**config.mk**
```make
export PLATFORM = asap7
export DESIGN_NAME = session_bus_ctrl
export DESIGN_NICKNAME = d
export VERILOG_FILES = /design/src/rtl/session_bus_ctrl.sv
export SDC_FILE = /design/constraint.sdc
export NUM_CORES = 1
export LEC_CHECK = 0
export BUFFER_PORTS_ARGS = -buffer_cell BUFx2_ASAP7_75t_R
export CAP_MARGIN = 20
export CORE_AREA = 1 1 10.5 17.7
export CORNER = BC
export CTS_CLUSTER_SIZE = 28
export DETAILED_ROUTE_END_ITERATION = 7
export DIE_AREA = 0 0 11.5 18.7
export GPL_ROUTABILITY_DRIVEN = 0
export HOLD_SLACK_MARGIN = 8.0
export PLACE_DENSITY = 0.8
export SYNTH_ARGS = -nofsm -noshare
export SYNTH_HDL_FRONTEND = slang
export SYNTH_SLANG_ARGS = --single-unit
```
**constraint.sdc**
```tcl
# times in ps, capacitances in fF
create_clock -name clk -period 160 [get_ports clk]
set_input_delay 8 -clock clk [delete_from_list [all_inputs] [get_ports clk]]
set_output_delay 8 -clock clk [all_outputs]
set_load 0.5 [all_outputs]
```
**src/rtl/session_bus_ctrl.sv**
```systemverilog
// session_bus_ctrl: routes the granted master's beat stream onto one shared
// slave port, counts burst beats and closes the arbitration session with a
// one-cycle session_is_finished pulse. After the pulse it waits for the
// arbiter's lingering grant to drop before a new session can start.
//
// Optional feature: define SESSION_WATCHDOG_EN to abort a session after
// TIMEOUT+1 consecutive cycles without a handshake; session_err then pulses
// together with session_is_finished. Without the macro session_err stays 0.
//
// Ports:
//   clk, rst              clock, synchronous active-high reset
//   grant[3:0]            one-hot grant from the arbiter (held per session)
//   session_is_finished   registered one-cycle pulse closing the session
//   session_err           registered pulse on watchdog abort
//   m_valid/m_we/m_addr/m_wdata/m_len   per-master beat request fields
//   m_ready/m_rvalid      per-master accept and read-complete (combinational)
//   m_rdata               shared read data, pass-through of s_rdata
//   s_valid/s_we/s_addr/s_wdata, s_ready/s_rdata   shared slave port
module session_bus_ctrl #(
    parameter int unsigned ADDR_W  = 32,
    parameter int unsigned DATA_W  = 32,
    parameter int unsigned LEN_W   = 4,
    parameter int unsigned TIMEOUT = 255
) (
    input  logic                  clk,
    input  logic                  rst,
    input  logic [3:0]            grant,
    output logic                  session_is_finished,
    output logic                  session_err,
    input  logic [3:0]            m_valid,
    output logic [3:0]            m_ready,
    input  logic [3:0]            m_we,
    input  logic [4*ADDR_W-1:0]   m_addr,
    input  logic [4*DATA_W-1:0]   m_wdata,
    input  logic [4*LEN_W-1:0]    m_len,
    output logic [DATA_W-1:0]     m_rdata,
    output logic [3:0]            m_rvalid,
    output logic                  s_valid,
    output logic                  s_we,
    output logic [ADDR_W-1:0]     s_addr,
    output logic [DATA_W-1:0]     s_wdata,
    input  logic                  s_ready,
    input  logic [DATA_W-1:0]     s_rdata
);

    typedef enum logic [1:0] {ST_IDLE, ST_BUSY, ST_DONE, ST_DRAIN} state_t;

    state_t             state, state_nxt;
    logic [1:0]         idx, idx_nxt;
    logic [1:0]         grant_idx;
    logic [LEN_W-1:0]   len, len_nxt;
    logic [LEN_W-1:0]   beat_cnt, beat_cnt_nxt;
    logic               finish_nxt, err_nxt;
    logic               busy, hs, timeout_hit;

    // Lowest set grant bit wins; tolerates a non-one-hot grant.
    always_comb begin
        if (grant[0])      grant_idx = 2'd0;
        else if (grant[1]) grant_idx = 2'd1;
        else if (grant[2]) grant_idx = 2'd2;
        else               grant_idx = 2'd3;
    end

    // Combinational slave path: zero added latency per beat.
    assign busy    = (state == ST_BUSY);
    assign s_valid = busy & m_valid[idx];
    assign s_we    = busy & m_we[idx];
    assign s_addr  = m_addr[32'(idx)*ADDR_W +: ADDR_W];
    assign s_wdata = m_wdata[32'(idx)*DATA_W +: DATA_W];
    assign hs      = s_valid & s_ready;
    assign m_rdata = s_rdata;

    // Only the granted master sees ready / read completion.
    always_comb begin
        m_ready  = 4'b0000;
        m_rvalid = 4'b0000;
        if (busy) begin
            m_ready[idx]  = s_ready;
            m_rvalid[idx] = hs & ~m_we[idx];
        end
    end

`ifdef SESSION_WATCHDOG_EN
    localparam int unsigned STALL_W = (TIMEOUT > 0) ? $clog2(TIMEOUT + 1) : 1;

    logic [STALL_W-1:0] stall_cnt, stall_cnt_nxt;

    assign timeout_hit = busy & ~hs & (stall_cnt == STALL_W'(TIMEOUT));

    // Consecutive no-handshake cycles within the current session.
    always_comb begin
        stall_cnt_nxt = stall_cnt;
        if (state == ST_IDLE) begin
            stall_cnt_nxt = '0;
        end else if (busy) begin
            stall_cnt_nxt = hs ? '0 : stall_cnt + STALL_W'(1);
        end
    end

    always_ff @(posedge clk) begin
        if (rst) stall_cnt <= '0;
        else     stall_cnt <= stall_cnt_nxt;
    end
`else
    assign timeout_hit = 1'b0;
`endif

    // Next-state and registered-output decode.
    always_comb begin
        state_nxt    = state;
        idx_nxt      = idx;
        len_nxt      = len;
        beat_cnt_nxt = beat_cnt;
        finish_nxt   = 1'b0;
        err_nxt      = 1'b0;
        case (state)
            ST_IDLE: begin
                if (grant != 4'b0000) begin
                    idx_nxt      = grant_idx;
                    len_nxt      = m_len[32'(grant_idx)*LEN_W +: LEN_W];
                    beat_cnt_nxt = '0;
                    state_nxt    = ST_BUSY;
                end
            end
            ST_BUSY: begin
                if (hs) begin
                    // Terminal compare before increment: counter never wraps.
                    if (beat_cnt == len) begin
                        state_nxt  = ST_DONE;
                        finish_nxt = 1'b1;
                    end else begin
                        beat_cnt_nxt = beat_cnt + LEN_W'(1);
                    end
                end else if (timeout_hit) begin
                    state_nxt  = ST_DONE;
                    finish_nxt = 1'b1;
                    err_nxt    = 1'b1;
                end
            end
            ST_DONE:  state_nxt = ST_DRAIN;
            // Wait out the arbiter's registered grant linger.
            ST_DRAIN: if (grant == 4'b0000) state_nxt = ST_IDLE;
            default:  state_nxt = ST_IDLE;
        endcase
    end

    always_ff @(posedge clk) begin
        if (rst) begin
            state               <= ST_IDLE;
            idx                 <= 2'd0;
            len                 <= '0;
            beat_cnt            <= '0;
            session_is_finished <= 1'b0;
            session_err         <= 1'b0;
        end else begin
            state               <= state_nxt;
            idx                 <= idx_nxt;
            len                 <= len_nxt;
            beat_cnt            <= beat_cnt_nxt;
            session_is_finished <= finish_nxt;
            session_err         <= err_nxt;
        end
    end

endmodule

```
==> results of run 1 <==
## cells by family after synthesis
family | share of synthesized area
flops | 0.0686
other cells | 0.000791
xor+xnor | 0.0119
simple gates | 0.384
compound gates | 0.397
buf+inv | 0.138
## Yosys cell counts (all sizes together), types with 7 or more instances
cell,instances,area share
AND3,7,0.011
OAI21,7,0.015
AND2,134,0.21
OA211,9,0.019
AO21,132,0.21
OR4,8,0.015
DFFHQN,13,0.069
OR2,65,0.10
BUF,83,0.11
INV,31,0.025
NAND2,10,0.016
OA21,71,0.13
## sequential cells by signal (all words and copies together) (netlist names)
signal,cells
session_is_finished,1
len,4
beat_cnt,4
idx,2
state,2
## through the flow
| step | hold WS [ps] | setup WS, ps | cells | total power (W) | utilization |
|---|---|---|---|---|---|
| after global placement | 16.0 | -21.1 | 1037 | 0.00116 | 0.534 |
| after CTS | 9.64 | -60.8 | 1055 | 0.00135 | 0.557 |
| after detailed placement | 16.0 | -23.3 | 1037 | 0.00117 | 0.534 |
| final | 9.78 | -64.4 | 1066 | 0.00140 | 0.576 |
| after floorplan | 4.02 | -14.6 | 599 | 0.000824 | - |
| after global routing | 9.56 | -68.6 | 1066 | 0.00145 | 0.576 |
## critical path, stage by stage, from the launching register on
cell and delay (ps):
DFFHQNx2 46, BUFx6f 17, NAND2x1 6, OA211x2 27, OR3x2 32, OR4x1 28, INVx1 7, BUFx3 12
## how the worst max path moves through the flow
| stage | to | from |
|---|---|---|
| finish | m_rvalid[2] | idx[1] |
| global route | m_rvalid[2] | idx[1] |
| CTS | s_wdata[28] | idx[1] |
| detailed placement | beat_cnt[3] | idx[1] |
| global placement | beat_cnt[3] | idx[1] |
| floorplan | beat_cnt[1] | idx[0] |
## cell type report
| class | instances | area (um2) |
|---|---|---|
| fill | 862 | 66.0 |
| multi-input combinational | 471 | 45.1 |
| timing repair buffer | 424 | 35.0 |
| sequential | 13 | 3.85 |
| tap | 122 | 3.56 |
| inverter | 31 | 1.53 |
| clock buffer | 4 | 0.539 |
| tie | 1 | 0.0437 |
## power breakdown
group | total [W] | switching, W | internal, W
registers | 0.000144 | 0.00000818 | 0.000136
logic | 0.00113 | 0.000397 | 0.000730
clock network | 0.000134 | 0.0000470 | 0.0000867
## per-layer routing
layer | track usage | part of all wire
M2 | 0.228 | 0.30
M3 | 0.231 | 0.45
M4 | 0.0517 | 0.14
M5 | 0.0685 | 0.11
M6 | 0.00174 | 0.00044
M7 | 0 | 0
## repair_timing
item                       CTS  global route
setup buffers                4             5
setup endpoints to repair   82            86
hold buffers                 7             0
gates cloned                 3             7
gates resized for setup     42            44
hold endpoints to repair     7             0
pin swaps                   19            18
==> results by group, run 1 <==
Outcome
  – Run status: finished with violations
  – Failing checks: negative setup slack

Detailed routing
  – Routed Antenna Nets: 0
  – Routed wire per std cell: 2.14 um
  – Wl on M2: 678 um
  – Number of DRC markers in iteration 0: 78
  – DRT Pass-1 Iters: 3
  – Drt drc: 0
  – WL M3: 1020 um
  – Routed vias: 6,754
  – Via/cell ratio: 6.34
  – M4 wire len: 326 um
  – Routed wire length: 2280 um

Floorplan
  – Die Ht: 18.7 um
  – Core Box Area: 156 um2
  – DIE WIDTH: 11.5 um
  – I/O Pins: 427
  – Die area: 215 um2
  – FP Rows: 61
  – Starting Density: 0.355

Clock network
  – # clock sinks: 13
  – Root Buffer: BUFx4
  – Maximum buffer depth of the clock tree: 2
  – Worst-path clk slew: 14 ps
  – CTS tree: built
  – Num CTS Buffers: 3
  – Skew-Pair Late Insertion Delay: 38 ps
  – H-tree depth: 1

STA
  – Fin. max-slew vios: 0
  – Total negative slack: -4196 ps
  – Slew margin rel.: 0.813
  – Hold Vio Cnt, Final: 0
  – RSZ-0062 raised after global routing: true
  – Actual slew at the worst max-slew pin: 59.8 ps
  – Final Worst Setup Slack: -64.4 ps
  – F_max: 4460 MHz
  – Tcrit/Tclk final: 1.40
  – Crit path time final: 224 ps
  – # setup viols final: 81
  – Skew final: 1.86 ps

Yosys
  – Yosys reg bits: 13
  – Total number of yosys warnings: 1
  – Async SR Flop Fraction: 0
  – Cell variety after synth: 30
  – Synth Flop Type: DFFHQNx1
  – Cell count after synthesis: 599
  – Avg Cell Area, Syn: 0.0923 um2
  – Register area share after synthesis: 0.0686
  – Syn Nets: 918
  – Mapped cell area: 55.3 um2

Pwr
  – Pleak: 68.4 nW
  – PwrDens: 15,700 nW/um2
  – Worst vdd ir: 5.36 mV

Final layout
  – Most common cell after layout, fill and taps aside: BUFx2
  – Commonest non-fill, non-tap cells in the layout: BUFx2, AO21x1, AND2x2
  – Diodes inserted: 0
  – Layout Nets: 1,264
  – Share of cells above drive strength 1: 0.765
  – Fin area: 89.6 um2
  – Synthesis-to-layout area growth: 62.1%

Flow run
  – Max-Cap Viols: 0

Global routing
  – Tot GR Track Use: 0.118
  – Total gr overflow: 0
  – Largest net degree at the start of global routing: 51
  – Vias in the first global route: 6,543
  – Global-route wire length before repair: 3280 um

Setup path
  – Worst path required time: 152 ps
  – Critical path class: reg -> out
  – Max Fanout on Critical Path: 6
  – Crit path DAT: 216 ps
  – CP Capture Type: output port
  – Reg-to-Reg Start: idx[1]
  – Worst r2r path cells: 8
  – Startpoint Class: flip-flop
  – R2R Setup Slk: -33 ps
  – Reg-to-Reg End: beat_cnt[0]

Place
  – Post-DP HPWL: 1800 um
  – Placed instance area: 83.1 um2
  – IO Port Bufs: 361

Min path
  – WHS Endpoint: len[0]
  – Class of the worst hold path: in -> reg
  – Worst hold start: m_len[0]
  – Hold Path Cell Cnt: 3
No activity file was read; power rests on OpenSTA's default activity.
==> run 2, diff against run 1 <==
- GPL_ROUTABILITY_DRIVEN: 0 -> default
- clock period: 160 -> 190 ps (I/O delays scaled with it)
==> results by group, run 2 (same netlist as run 1, synthesis figures left out) <==
Outcome
  – Run status: finished with violations
  – Failing checks: negative setup slack

Detailed routing
  – Routed wire length: 2220 um
  – Drt drc: 0
  – Routed Antenna Nets: 0
  – Routed wire per std cell: 2.12 um
  – Via/cell ratio: 6.40
  – Number of DRC markers in iteration 0: 76
  – Routed vias: 6,704
  – DRT Pass-1 Iters: 4

Floorplan
  – I/O Pins: 427
  – Die area: 215 um2
  – DIE WIDTH: 11.5 um
  – Core Box Area: 156 um2
  – Starting Density: 0.355
  – FP Rows: 61
  – Die Ht: 18.7 um

Final layout
  – Most common cell after layout, fill and taps aside: BUFx2
  – Largest registers: beat_cnt (4), len (4)
  – Multi-input gate area: 45.0 um2
  – Layout Nets: 1,245
  – Commonest non-fill, non-tap cells in the layout: BUFx2, AO21x1, AND2x2
  – # fillers: 866
  – Sequential Area: 3.82 um2
  – Share of cells above drive strength 1: 0.755
  – Synthesis-to-layout area growth: 59.3%
  – Diodes inserted: 0

Place
  – Placer Congestion: 0.574
  – Post-DP HPWL: 1760 um
  – IO Port Bufs: 361

STA
  – Hold Vio Cnt, Final: 0
  – Skew final: 1.92 ps
  – Hold WS: 9.05 ps
  – F_max: 4470 MHz
  – RSZ-0062 raised after global routing: true
  – Fin. max-slew vios: 0
  – Crit path time final: 224 ps
  – Slew margin rel.: 0.611
  – # setup viols final: 70
  – Tcrit/Tclk final: 1.18
  – Final Worst Setup Slack: -33.7 ps
  – Actual slew at the worst max-slew pin: 125 ps
  – Total negative slack: -2041 ps

Clock network
  – H-tree depth: 1
  – Root Buffer: BUFx4
  – # clock sinks: 13
  – Num CTS Buffers: 3
  – Skew-Pair Late Insertion Delay: 37 ps
  – CTS tree: built
  – Worst-path clk slew: 13 ps
  – Maximum buffer depth of the clock tree: 2

Setup path
  – CP Capture Type: output port
  – Max Fanout on Critical Path: 20
  – Critical path class: reg -> out
  – Startpoint Class: flip-flop
  – Crit path DAT: 214 ps
  – Worst path required time: 181 ps

Pwr
  – PwrDens: 12,900 nW/um2
  – Comb power frac: 0.824
  – Clock network power share: 0.070
  – Switching pwr: 0.000371 W
  – Pint: 0.000767 W
  – Worst vdd ir: 3.91 mV
  – Sw Share: 0.326
  – Flop pwr share: 0.106
  – Pleak: 67.0 nW

Global routing
  – Total gr overflow: 0
  – Vias in the first global route: 6,471
  – Largest net degree at the start of global routing: 73
  – Global-route wire length before repair: 3190 um
  – Tot GR Track Use: 0.114

Flow run
  – Max-Cap Viols: 0

Min path
  – Class of the worst hold path: in -> reg
run 2: final timing paths:
check                               from          to  slack, ps  cells past startpoint
worst max-delay path              idx[1]  s_wdata[9]        -34                      8
worst min-delay path            m_len[6]      len[2]          9                      3
worst max register to register    idx[1]    state[0]          2                      7
worst min register to register    len[1]      len[1]         57                      2
run 2: per-layer routing:
| layer | vias up | wire [um] | global-route usage |
|---|---|---|---|
| M5 | 8 | 257 | 0.0739 |
| M1 | 2617 | - | - |
| M4 | 265 | 324 | 0.0451 |
| M7 | - | 0 | 0 |
| M2 | 3182 | 643 | 0.220 |
| M3 | 632 | 992 | 0.223 |
| M6 | 0 | 1 | 0.00116 |
run 2: timing repair:
item / in CTS / in global routing
setup endpoints to repair: 71 / 73
setup buffers: 6 / 0
cloned: 4 / 6
pin swaps: 3 / 14
hold buffers: 3 / 0
resized for setup: 38 / 58
endpoints found under the hold margin: 3 / 0
run 2: power groups by stage:
stage	clock network, W	logic, W	registers [W]
after floorplan	0	0.000568	0.000122
after global placement	0	0.000836	0.000125
after detailed placement	0	0.000840	0.000125
after CTS	0.0000788	0.000886	0.000121
after global routing	0.0000825	0.000974	0.000121
final	0.0000796	0.000938	0.000121
run 2: cell type report:
| cell class | instances | share of cell area |
|---|---|---|
| multi-input cells | 471 | 0.511 |
| repair buffers | 405 | 0.383 |
| clock buffers | 4 | 0.00431 |
| inverters | 31 | 0.0172 |
| flip-flops and latches | 13 | 0.0434 |
| well taps | 122 | 0.0404 |
| tie cells | 1 | 0.000497 |
run 2: through the flow:
stage	power, W	cells	instance area [um2]	utilization	setup slack, ps
2_1_floorplan	0.000690	599	55.3	-	8.40
3_3_place_gp	0.000961	1024	81.8	0.525	3.57
4_1_cts	0.00109	1041	84.9	0.546	-30.5
3_5_place_dp	0.000965	1024	81.8	0.525	0.869
5_1_grt	0.00118	1047	88.0	0.566	-37.5
6_report	0.00114	1047	88.0	0.566	-33.7
run 2: worst max-delay path, cell delays in order, from the launching register on:
cell      delay (ps)
DFFHQNx2          47
BUFx3             18
BUFx12f           16
INVx11            10
BUFx6f            20
AO21x1            19
OR2x2             16
OA21x2            13
BUFx2             13
